[src/rtl/addsub_sequencer.sv]
// Operand-entry and execution controller for the 8-bit AddSub datapath.
// Conditions the three push buttons, sequences operand A/B entry and
// execution, and captures the datapath result and flags into stable registers.
module addsub_sequencer #(
  parameter int unsigned DEBOUNCE_CYCLES = 250000
) (
  input  logic       clk,
  input  logic       rst,
  input  logic [7:0] sw,
  input  logic [2:0] btn,
  input  logic [7:0] S_in,
  input  logic       ovf_in,
  input  logic       neg_in,
  output logic [7:0] op1,
  output logic [7:0] op2,
  output logic       sub,
  output logic [7:0] result,
  output logic       overflow,
  output logic       neg,
  output logic [1:0] disp_sel,
  output logic [1:0] state_led,
  output logic       done
);

  localparam int unsigned CntW = $clog2(DEBOUNCE_CYCLES + 1);
  localparam logic [CntW-1:0] CntMax = CntW'(DEBOUNCE_CYCLES);

  typedef enum logic [1:0] {
    StEnterA = 2'd0,
    StEnterB = 2'd1,
    StExec   = 2'd2,
    StShow   = 2'd3
  } state_e;

  // Button conditioning state: [0] enter, [1] toggle, [2] clear
  logic [2:0]      sync1_q, sync2_q;
  logic [2:0]      level_q, level_d;
  logic [2:0]      prev_q;
  logic [CntW-1:0] cnt_q [3];
  logic [CntW-1:0] cnt_d [3];
  logic [2:0]      pulse;

  logic pulse_enter, pulse_toggle, pulse_clear;

  // Synchronizers, debouncer levels/counters and edge-detect history
  always_ff @(posedge clk or posedge rst) begin
    if (rst) begin
      sync1_q <= '0;
      sync2_q <= '0;
      level_q <= '0;
      prev_q  <= '0;
      for (int i = 0; i < 3; i++) begin
        cnt_q[i] <= '0;
      end
    end else begin
      sync1_q <= btn;
      sync2_q <= sync1_q;
      level_q <= level_d;
      prev_q  <= level_q;
      for (int i = 0; i < 3; i++) begin
        cnt_q[i] <= cnt_d[i];
      end
    end
  end

  // Debounce: count while synced level disagrees, flip once count reaches the limit
  always_comb begin
    level_d = level_q;
    for (int i = 0; i < 3; i++) begin
      cnt_d[i] = '0;
      if (sync2_q[i] != level_q[i]) begin
        if (cnt_q[i] == CntMax) begin
          level_d[i] = ~level_q[i];
        end else begin
          cnt_d[i] = cnt_q[i] + CntW'(1);
        end
      end
    end
  end

  // One pulse per accepted 0->1 transition
  assign pulse        = level_q & ~prev_q;
  assign pulse_enter  = pulse[0];
  assign pulse_toggle = pulse[1];
  assign pulse_clear  = pulse[2];

  state_e     state_q, state_d;
  logic [7:0] op1_q, op1_d;
  logic [7:0] op2_q, op2_d;
  logic       sub_q, sub_d;
  logic [7:0] result_q, result_d;
  logic       ovf_q, ovf_d;
  logic       neg_q, neg_d;
  logic       done_q, done_d;
  logic       show_q, show_d;

  // Sequencer state and captured datapath registers
  always_ff @(posedge clk or posedge rst) begin
    if (rst) begin
      state_q  <= StEnterA;
      op1_q    <= '0;
      op2_q    <= '0;
      sub_q    <= 1'b0;
      result_q <= '0;
      ovf_q    <= 1'b0;
      neg_q    <= 1'b0;
      done_q   <= 1'b0;
      show_q   <= 1'b0;
    end else begin
      state_q  <= state_d;
      op1_q    <= op1_d;
      op2_q    <= op2_d;
      sub_q    <= sub_d;
      result_q <= result_d;
      ovf_q    <= ovf_d;
      neg_q    <= neg_d;
      done_q   <= done_d;
      show_q   <= show_d;
    end
  end

  // Next-state and register updates; clear outranks enter/toggle
  always_comb begin
    state_d  = state_q;
    op1_d    = op1_q;
    op2_d    = op2_q;
    sub_d    = sub_q;
    result_d = result_q;
    ovf_d    = ovf_q;
    neg_d    = neg_q;
    done_d   = 1'b0;
    show_d   = (state_q == StShow);

    if (state_q == StExec) begin
      result_d = S_in;
      ovf_d    = ovf_in;
      neg_d    = neg_in;
      done_d   = 1'b1;
      // A clear landing during capture still lets capture finish first
      state_d  = pulse_clear ? StEnterA : StShow;
    end else if (pulse_clear) begin
      op1_d    = '0;
      op2_d    = '0;
      result_d = '0;
      ovf_d    = 1'b0;
      neg_d    = 1'b0;
      state_d  = StEnterA;
    end else begin
      if (pulse_toggle) begin
        sub_d = ~sub_q;
      end
      if (pulse_enter) begin
        unique case (state_q)
          StEnterA: begin
            op1_d   = sw;
            state_d = StEnterB;
          end
          StEnterB: begin
            op2_d   = sw;
            state_d = StExec;
          end
          StShow: begin
            op1_d   = result_q;
            state_d = StEnterB;
          end
          default: state_d = state_q;
        endcase
      end
    end
  end

  assign op1       = op1_q;
  assign op2       = op2_q;
  assign sub       = sub_q;
  assign result    = result_q;
  assign overflow  = ovf_q;
  assign neg       = neg_q;
  assign done      = done_q;
  assign disp_sel  = {1'b0, show_q};
  assign state_led = state_q;

endmodule

[config.mk]
export PLATFORM = asap7
export DESIGN_NAME = addsub_sequencer
export DESIGN_NICKNAME = d
export VERILOG_FILES = /design/src/rtl/addsub_sequencer.sv
export SDC_FILE = /design/constraint.sdc
export NUM_CORES = 1
export LEC_CHECK = 0
export ABC_AREA = 1
export BUFFER_PORTS_ARGS = -buffer_cell BUFx4_ASAP7_75t_R
export CAP_MARGIN = 20
export CORE_ASPECT_RATIO = 0.9
export CORE_MARGIN = 2
export CORE_UTILIZATION = 40
export CORNER = BC
export DETAILED_ROUTE_END_ITERATION = 10
export HOLD_SLACK_MARGIN = 3.0
export PLACE_DENSITY = 0.7
export SLEW_MARGIN = 20
export SYNTH_ARGS = -nofsm -noshare
export SYNTH_HDL_FRONTEND = slang
export SYNTH_SLANG_ARGS = --single-unit
export TNS_END_PERCENT = 1
[constraint.sdc]
# times in ps, capacitances in fF
create_clock -name clk -period 180 [get_ports clk]
set_clock_uncertainty 10 [all_clocks]
set_input_delay 18 -clock clk [delete_from_list [all_inputs] [get_ports clk]]
set_output_delay 18 -clock clk [all_outputs]
set_load 10 [all_outputs]
# --- Word-level counts from Yosys, hierarchy flattened ---
# Cells that the tools add are included.
word_totals:
  reg_bits: 97
  input_bits: 23
  word_cells: 76
classes:
  n_addsub: 3
  eq_ne: 9
  muxes: 23
  bitwise: 8
  reduce_logical: 15
ops:
  columns: ["op", "count"]
  rows:
  - ["18-bit two-way mux", 6]
  - ["8-bit two-way mux", 7]
  - ["18-bit by 1-bit adder with 18-bit output (second input constant)", 3]
  - ["18-bit equality test (second input constant)", 3]
  - ["8-bit case mux with 2 select lines", 1]
  - ["3-bit AND reduction", 3]
  - ["2-bit two-way mux", 4]
  - ["2-bit AND reduction", 4]
  - ["1-bit NOT", 6]
  - ["2-bit nonzero test", 3]
  - ["3-bit nonzero test", 2]
  - ["2-bit equality test (second input constant)", 2]
  - ["1-bit two-way mux", 4]
  - ["2-bit case mux with 2 select lines", 1]
  - ["4-bit nonzero test", 1]
  - ["3-bit AND", 1]
  - ["1-bit != test", 3]
  - ["3-bit NOT", 1]
  - ["2-bit by 1-bit equality test with 1-bit output (second input constant)", 1]
  - ["2-bit logical NOT", 1]
  - ["2-bit OR reduction", 1]

# --- Depth between registers and ports, before layout ---
# Gate-level depths: netlist of the first run.
depth:
  word_depth: 6
  depth_mapped: 9

# --- Worst setup path before layout of the first run ---
# Ideal clock, no wire load.
synth_path:
  kind: "reg-to-reg"
  startpoint: "register state_q[0] (netlist: state_led[0])"
  endpoint: "register op1_q[0] (netlist: op1[0])"
  arrival_ps: 177.4
  required_ps: 155.4
  path_slack_ps: -22.0
  stages_incl_launch_ff: 10
  n_path_buf: 3
  synth_period_minus_slack_ps: 202.0
  path_cell_list: "DFFASRHQNx1 > BUFx12f > INVx8 > NOR2x2 > AO21x2 > AO21x1 > BUFx6f > BUFx12f > NAND2x1 > OA21x2"
synth_between:
  elab_chain_cells: 4
synth_lines:
  columns: ["element", "line_no", "text"]
  rows:
  - ["from (decl)", "87", "state_e state_q, state_d;"]
  - ["from (signal assigned)", "100", "state_q <= StEnterA;"]
  - ["from (signal assigned)", "110", "state_q <= state_d;"]
  - ["2-bit equality test / 2-bit logical NOT (equally long branches)", "153", "unique case (state_q)"]
  - ["8-bit case mux with 2 select lines", "153", null]
  - ["8-bit two-way mux", "152", "if (pulse_enter) begin"]
  - ["8-bit two-way mux", "141", "end else if (pulse_clear) begin"]
  - ["to (signal assigned)", "111", "op1_q <= op1_d;"]
  - ["to (decl)", "88", "logic [7:0] op1_q, op1_d;"]
# Parallel ways exist; a longest one is shown, timed or not. The select of a mux whose other input is x is not followed.
# A chain may end at the register's enable or synchronous reset.

# --- Worst setup path in the final report of the first run ---
layout_path:
  startpoint: "register state_q[0] (netlist: state_led[0])"
  endpoint: "register op1_q[3] (netlist: op1[3])"
# Same word-level chain as after synthesis.

==> flow_metrics.py, run 1 <==
metrics = {
    "min_path": {
        "hp-class": "in -> async",
    },
    "route": {
        "ant_nets": 0,
        "routedWlPerCell_um": 1.63,
        "num_vias": 5404,
        "wl_m3_um": 759,
        "drt_iter0_drc": 91,
        "drc": 0,
        "via_per_inst": 5.93,
        "drtPass1Iterations": 3,
        "wl_m4_um": 91,
        "finalWirelength_um": 1490,
        "wirelength_m2_um": 584,
    },
    "sta": {
        "slew_headroom_pct": 80.2,
        "tightest_slew_ps": 63.5,
        "fin_crit_ps": 186,
        "hold_viol_final": 0,
        "timing.final.ws_setup_ps": -6.02,
        "drv_slew": 0,
        "setup_viol": 23,
        "max_freq_mhz": 5380,
        "fin_crit_sh_pct": 103,
        "rsz0062_at_grt": "yes",
    },
    "power_and_ir_drop": {
        "p_leak_nw": 55.7,
        "power_density_nw_per_um2": 11100,
        "power.total_mw": 1.11,
        "ir_worst_vdd_v": 0.00530,
    },
    "placed_design": {
        "port_buffers": 53,
        "hpwlAfterDp_um": 1110,
        "preCtsSetupSlack_ps": -4.66,
        "place_congestion": 0.541,
    },
    "worst_setup_path": {
        "crit_fanout": 14,
        "cp_slowest_cell": "DFFASRHQNx1",
        "critPathLaunchType": "flip-flop",
        "crit_path_end_kind": "flip-flop",
        "cp_num_buf_inv": 3,
        "worstPathArrival_ps": 212,
        "crit_family": "compound AO/OA/AOI/OAI gates",
        "max_stage_delay_ps": 48,
        "crit_top_cell": "BUFx6f",
        "crit_chain": "BUFx6f, INVx8, NOR2x2, AO21x2, AO21x1, BUFx6f, NAND2x1, OA21x2",
        "crit_type": "reg -> reg",
        "cp.required_ps": 206,
    },
    "grt": {
        "grt_use_total_pct": 5.93,
        "grtUsagem3_pct": 12.4,
        "globalRoute.busiestLayer": "M2",
        "grt_use_m4_pct": 1.74,
        "grt_max_degree": 25,
        "use_m2_pct": 13.0,
        "grt-ovfl-total": 0,
        "grt_pass1_vias": 5265,
        "grt_pass1_wl_um": 2470,
    },
    "floorplan": {
        "row_count": 47,
        "core-area_um2": 182,
        "initial_core_util_pct": 41.0,
        "pin_count": 55,
        "dieArea_um2": 311,
        "die_x_um": 18.4,
        "fp.dieH_um": 16.9,
    },
    "synthesis": {
        "ys_top_cells_by_area": "DFFASRHQNx1, NOR2x1, NAND2x1",
        "yosys.area.top_type": "DFFASRHQNx1",
        "synth-seq-area-share_pct": 49.4,
        "synth_top_area_share_pct": 49.4,
        "async_flop_share_pct": 100,
        "synth.ff_latch_count": 97,
        "netlist_area_um2": 74.4,
        "synth_cell_types": 30,
        "synth_flop_cell": "DFFASRHQNx1",
        "yosysWarnings": 1,
        "syn_inst": 522,
        "yosysMostFrequentCell": "DFFASRHQNx1",
        "avgSynthCellArea_um2": 0.143,
        "synth_common_cells": "DFFASRHQNx1, INVx1, NOR2x1",
    },
    "finish": {
        "regArea_um2": 36.8,
        "area_delta_synth_final_pct": 34.7,
        "drive_above_1_share_pct": 36.3,
        "antenna_cells": 0,
        "fin_nets": 836,
        "final_core_util_pct": 55.2,
        "multi_input_area_um2": 33.0,
        "nFillCells": 904,
    },
    "clock_tree": {
        "cts_tree": "done",
        "htreeDepth": 3,
        "cts_buffer_depth": 2,
        "numCtsBuffers": 9,
        "cts_sinks": 97,
        "clock_latency_ps": 50,
        "clkSlewWorstSetupHoldPaths_ps": 21,
        "root_buffer": "BUFx4",
    },
    "run_status": {
        "status": "complete, but fails checks",
        "violations": "setup timing",
    },
    "run": {
        "drv_cap": 0,
    },
}
==> power breakdown <==
group / internal (mW) / switching (mW)
Combinational: 0.0659 / 0.0783
Clock: 0.225 / 0.273
Sequential: 0.465 / 0.00660
==> worst reg2reg max path: stages, from the launching register on <==
cell and delay [ps]:
DFFASRHQNx1 48, BUFx6f 19, INVx8 6, NOR2x2 6, AO21x2 19, AO21x1 18, BUFx6f 19, NAND2x1 13
OA21x2 16
==> per-stage QoR <==
| step | hold WS [ps] | instance area (µm²) | cells | TNS [ps] |
|---|---|---|---|---|
| after detailed placement | 14.3 | 92.5 | 829 | -47.9 |
| after global placement | 14.3 | 92.5 | 829 | 0 |
| after global routing | 4.75 | 100 | 912 | -278 |
| final | 8.28 | 100 | 912 | -72.7 |
| after floorplan | -1.97 | 78.6 | 618 | -277 |
| after CTS | 5.61 | 99.5 | 911 | -63.9 |
==> cells by family after synthesis <==
group                  share of synthesized area, %
buffers and inverters                          7.09
AND/OR/NAND/NOR                                29.2
flip-flops                                     49.4
AO/OA/AOI/OAI                                  11.6
XOR/XNOR                                       2.59
other                                         0.118
==> worst paths after layout <==
kind	start	end	slack (ps)	depth (start not counted)
max in group asynchronous	rst	cnt_q[52]	124	5
max reg2reg	state_led[0]	op1[3]	-6	8
min in group clk	btn[2]	sync1_q[2]	8	5
max	state_led[0]	op1[3]	-6	8
min	rst	op2[5]	8	5
min reg2reg	sync1_q[0]	sync2_q[0]	21	1
==> per-layer routing <==
| layer | up-vias | share of wire [%] |
|---|---|---|
| M7 | - | 0 |
| M6 | 0 | 0 |
| M5 | 2 | 3.5 |
| M4 | 46 | 6.1 |
| M3 | 224 | 51 |
| M2 | 3002 | 39 |
| M1 | 2130 | - |
==> registers in the layout, indices dropped and copies added (netlist names) <==
signal,flops
sync1_q,3
prev_q,3
sub,1
op1,8
done,1
result,8
op2,8
neg,1
state_led,2
overflow,1
cnt_q,54
sync2_q,3
level_q,3
show_q,1
==> cell type report <==
class                           instances  area share [%]
Clock buffer                           13            1.57
Clock inverter                          3           0.262
Inverter                               85            3.93
Multi-Input combinational cell        326            32.9
Sequential cell                        97            36.7
Tap cell                               94            2.73
Tie cell                               98            4.28
Timing Repair Buffer                  196            17.7
==> what timing repair did <==
action | CTS | global route
gates cloned | 0 | 1
setup buffers | 5 | 0
pin swaps | 12 | 9
endpoints found under the setup margin | 37 | 46
hold buffers | 61 | 0
gates resized for setup | 7 | 13
hold endpoints to repair | 47 | 0
==> placed cells by master (no fill, tap or decap), drive strengths merged, types with 5 or more instances in the layout <==
master	synthesis	layout
BUF	13	209
DFFASRHQN	97	97
TIEHI	1	97
INV	85	88
NOR2	73	74
NAND2	56	56
AND3	37	37
AND2	34	34
AO21	30	30
OA21	16	16
AOI21	15	15
OAI21	11	11
AO32	10	10
NAND3	9	9
NOR3	8	8
XOR2	7	7
OR3	5	5
OR4	5	5
XNOR2	5	5
No activity file was read; power rests on OpenSTA's default activity.
==> inputs of run 2 (changes only) <==
Settings changed: CORE_MARGIN 2 to 1.
==> flow_metrics.py, run 2 (synthesized netlist as in run 1, its figures left out) <==
metrics = {
    "run_status": {
        "status": "complete, but fails checks",
        "violations": "setup timing",
    },
    "clock_tree": {
        "cts_buffer_depth": 2,
        "root_buffer": "BUFx4",
        "numCtsBuffers": 9,
        "clkSlewWorstSetupHoldPaths_ps": 23,
        "cts_tree": "done",
        "cts_sinks": 97,
        "htreeDepth": 3,
        "clock_latency_ps": 51,
    },
    "floorplan": {
        "core-area_um2": 182,
        "die_x_um": 16.4,
        "dieArea_um2": 245,
        "row_count": 47,
        "fp.dieH_um": 14.9,
        "initial_core_util_pct": 41.0,
        "pin_count": 55,
    },
    "finish": {
        "drive_above_1_share_pct": 35.9,
        "largest_register_ffs": 54,
        "area_delta_synth_final_pct": 34.6,
        "nFillCells": 909,
        "final_cell_mix": "DFFASRHQNx1, TIEHIx1, INVx1",
        "antenna_cells": 0,
        "final_core_util_pct": 55.2,
        "fin_nets": 834,
        "top_register": "cnt_q",
    },
    "sta": {
        "tightest_slew_ps": 64.7,
        "rsz0062_at_grt": "yes",
        "tns_ps": -91.7,
        "timing.final.ws_setup_ps": -6.78,
        "setup_viol": 23,
        "fin_crit_ps": 187,
        "fin_crit_sh_pct": 104,
        "drv_slew": 0,
        "hold_viol_final": 0,
        "holdWs_ps": 7.02,
        "slew_headroom_pct": 79.8,
        "max_freq_mhz": 5350,
    },
    "placed_design": {
        "preCtsSetupSlack_ps": -4.85,
        "hpwlAfterDp_um": 1030,
        "place_congestion": 0.538,
        "port_buffers": 53,
    },
    "route": {
        "ant_nets": 0,
        "routedWlPerCell_um": 1.55,
        "drc": 0,
        "drt_iter0_drc": 65,
        "drtPass1Iterations": 2,
        "finalWirelength_um": 1410,
        "via_per_inst": 5.83,
        "num_vias": 5305,
    },
    "worst_setup_path": {
        "crit_type": "reg -> reg",
        "crit_fanout": 8,
        "crit_path_end_kind": "flip-flop",
        "worstPathArrival_ps": 214,
        "cp.required_ps": 207,
        "critPathLaunchType": "flip-flop",
        "rrSetupSlack_ps": -7,
    },
    "power_and_ir_drop": {
        "power.total_mw": 1.17,
        "p_leak_nw": 55.0,
        "power_density_nw_per_um2": 11700,
        "ir_worst_vdd_v": 0.00515,
    },
    "min_path": {
        "hp-class": "in -> async",
    },
    "grt": {
        "grt_pass1_wl_um": 2340,
        "grt_pass1_vias": 5307,
        "grt-ovfl-total": 0,
        "grt_use_total_pct": 7.22,
        "grt_max_degree": 18,
    },
    "run": {
        "drv_cap": 0,
    },
}
run 2: cell count changes in the layout (fill, tap and decap cells not counted), moves of 2 or more:
cell | previous run | this run
BUFx3 | 73 | 68
BUFx2 | 62 | 64
BUFx8 | 2 | 0
BUFx6f | 9 | 11
BUFx12 | 1 | 4
INVx2 | 8 | 5
INVx1 | 76 | 79
run 2: stage by stage:
step / instances / area, µm²
finish: 910 / 100
global route: 910 / 100
CTS: 907 / 99.6
detailed placement: 828 / 92.4
global placement: 828 / 92.4
floorplan: 618 / 78.6
run 2: area by class of cell:
class | count | area [µm²] | area share (%)
flip-flops and latches | 97 | 36.8 | 36.7
multi-input cells | 326 | 32.9 | 32.9
clock inverters | 2 | 0.175 | 0.175
tie cells | 98 | 4.29 | 4.28
well taps | 94 | 2.74 | 2.74
inverters | 85 | 3.89 | 3.89
repair buffers | 194 | 17.5 | 17.4
clock buffers | 14 | 1.92 | 1.92
run 2: worst paths after layout:
| check | start | end | cells after the start |
|---|---|---|---|
| setup reg to reg | state_led[0] | op1[4] | 8 |
| setup / recovery | state_led[0] | op1[4] | 8 |
| min in group clk | btn[2] | sync1_q[2] | 5 |
| max in group asynchronous | rst | cnt_q[51] | 6 |
| hold / removal | rst | prev_q[2] | 5 |
| hold reg to reg | sync1_q[0] | sync2_q[0] | 1 |
run 2: power by group:
| group | leakage [nW] | total, mW | internal, mW | switching, mW |
|---|---|---|---|---|
| registers | 9.82 | 0.472 | 0.465 | 0.00690 |
| logic | 43.4 | 0.146 | 0.0681 | 0.0781 |
| clock network | 1.77 | 0.555 | 0.283 | 0.272 |
run 2: repair_timing:
item                       in CTS  in global routing
hold buffers                   62                  0
pin swaps                      20                  6
cloned                          0                  2
gates resized for setup        11                  6
setup buffers                   1                  1
setup endpoints to repair      36                 44
hold endpoints to repair       47                  0
run 2: layer usage:
| metal | track usage [%] | wire (µm) | up-vias |
|---|---|---|---|
| M7 | 0 | 0 | - |
| M6 | 0 | 0 | 0 |
| M5 | 2.21 | 44 | 0 |
| M4 | 1.95 | 89 | 43 |
| M3 | 15.0 | 737 | 219 |
| M2 | 16.0 | 535 | 2917 |
| M1 | - | - | 2126 |
run 2: worst max-delay path, cell delays in order (launching register included):
cell	delay, ps
DFFASRHQNx1	49
BUFx6f	18
INVx8	5
NOR2x2	6
AO21x2	19
AO21x2	21
BUFx6f	17
NAND2x1	9
OA21x2	16
==> inputs of run 3 (changes only) <==
Settings changed: CORE_UTILIZATION 40 to 45, PLACE_DENSITY 0.7 to 0.76.
==> flow_metrics.py, run 3 (synthesized netlist as in run 1, its figures left out) <==
metrics = {
    "power_and_ir_drop": {
        "p_leak_nw": 53.8,
        "comb_power_share_pct": 12.0,
        "swShare_pct": 30.3,
        "power.switching_mw": 0.355,
        "clkPwrFrac_pct": 47.7,
        "power.total_mw": 1.17,
        "power_density_nw_per_um2": 11800,
        "seq_power_share_pct": 40.3,
        "ir_worst_vdd_v": 0.00563,
        "p_int_mw": 0.818,
    },
    "finish": {
        "drive_above_1_share_pct": 35.0,
        "nFillCells": 785,
        "area_delta_synth_final_pct": 33.1,
        "fin_area_um2": 99.0,
        "top_register": "cnt_q",
        "largest_register_ffs": 54,
        "fin_nets": 826,
        "final_cell_mix": "DFFASRHQNx1, TIEHIx1, INVx1",
        "antenna_cells": 0,
    },
    "grt": {
        "grt-ovfl-total": 0,
        "grt_pass1_wl_um": 2340,
        "grt_use_total_pct": 8.09,
        "grt_pass1_vias": 5280,
        "grt_max_degree": 24,
    },
    "sta": {
        "max_freq_mhz": 5270,
        "rsz0062_at_grt": "yes",
        "fin_crit_sh_pct": 105,
        "fin_crit_ps": 190,
        "setup_viol": 25,
        "slew_headroom_pct": 80.5,
        "tightest_slew_ps": 62.4,
        "timing.final.ws_setup_ps": -9.73,
        "tns_ps": -99.4,
        "holdWs_ps": 9.13,
        "hold_viol_final": 0,
        "drv_slew": 0,
    },
    "route": {
        "drt_iter0_drc": 102,
        "drtPass1Iterations": 3,
        "finalWirelength_um": 1380,
        "drc": 0,
        "ant_nets": 0,
        "num_vias": 5308,
        "via_per_inst": 5.92,
        "routedWlPerCell_um": 1.54,
    },
    "placed_design": {
        "placed_area_um2": 91.5,
        "hpwlAfterDp_um": 1030,
        "port_buffers": 53,
        "place_congestion": 0.580,
    },
    "clock_tree": {
        "cts_tree": "done",
        "cts_buffer_depth": 2,
        "numCtsBuffers": 9,
        "htreeDepth": 3,
        "root_buffer": "BUFx4",
        "cts_sinks": 97,
        "clock_latency_ps": 50,
        "clkSlewWorstSetupHoldPaths_ps": 21,
    },
    "worst_setup_path": {
        "crit_type": "reg -> reg",
        "crit_fanout": 16,
        "cp.required_ps": 206,
        "worstPathArrival_ps": 216,
        "crit_path_end_kind": "flip-flop",
        "critPathLaunchType": "flip-flop",
    },
    "run": {
        "drv_cap": 0,
    },
    "floorplan": {
        "pin_count": 55,
        "initial_core_util_pct": 46.4,
        "core-area_um2": 160,
        "dieArea_um2": 221,
        "fp.dieH_um": 14.2,
        "die_x_um": 15.6,
        "row_count": 44,
    },
    "min_path": {
        "hp-class": "in -> reg",
    },
    "run_status": {
        "status": "complete, but fails checks",
        "violations": "setup timing",
    },
}
==> run 3: cell count changes in the layout (fill, tap and decap cells not counted), sizes merged <==
| cell | before | now |
|---|---|---|
| NOR2 | 74 | 73 |
| BUF | 208 | 201 |
==> run 3: worst paths after layout <==
kind | slack (ps) | to | from | cells past startpoint
min in group asynchronous | 11 | prev_q[0] | rst | 5
min | 9 | sync1_q[2] | btn[2] | 5
max reg2reg | -10 | op1[4] | state_led[0] | 8
max in group asynchronous | 100 | cnt_q[53] | rst | 6
min reg2reg | 18 | sync2_q[2] | sync1_q[2] | 1
max | -10 | op1[4] | state_led[0] | 8
==> run 3: timing repair <==
item                                   CTS  global route
endpoints found under the hold margin   47             0
hold buffers                            62             0
setup buffers                            2             1
setup endpoints to repair               35            47
gates resized for setup                  4             8
pin swaps                                9             5
==> run 3: cell type report <==
cell class | count | area [µm²] | area share, %
clock inverter | 2 | 0.175 | 0.177
inverter | 85 | 3.88 | 3.92
clock buffer | 14 | 1.97 | 1.99
multi-input combinational | 325 | 32.7 | 33.1
tap | 88 | 2.57 | 2.59
timing repair buffer | 187 | 16.7 | 16.8
sequential | 97 | 36.8 | 37.1
tie | 98 | 4.29 | 4.33
==> run 3: per-stage QoR <==
stage	util [%]	setup slack, ps	cells
2_1_floorplan	-	-22.0	618
3_3_place_gp	57.0	-13.2	815
3_5_place_dp	57.0	-17.2	815
4_1_cts	61.4	-6.76	895
5_1_grt	61.8	-12.3	896
6_report	61.8	-9.73	896
==> run 3: power by group through the flow <==
stage | logic [mW] | clock network [mW] | registers, mW
floorplan | 0.0742 | 0 | 0.487
global placement | 0.109 | 0 | 0.487
detailed placement | 0.110 | 0 | 0.487
CTS | 0.140 | 0.567 | 0.472
global route | 0.148 | 0.590 | 0.472
finish | 0.141 | 0.559 | 0.472
==> run 3: critical path, stage by stage, from the launching register on <==
cell and delay, ps:
DFFASRHQNx1 48, BUFx6f 19, INVx8 6, NOR2x2 6, AO21x2 19, AO21x1 18, BUFx6f 17, NAND2x1 11
OA21x2 17
==> run 3: per-layer routing <==
layer	share of wire, %	routed length (µm)	GRT usage (%)
M5	3.0	41	1.98
M4	7.2	99	2.62
M6	0	0	0
M7	0	0	0
M2	38	519	17.2
M3	52	724	17.4
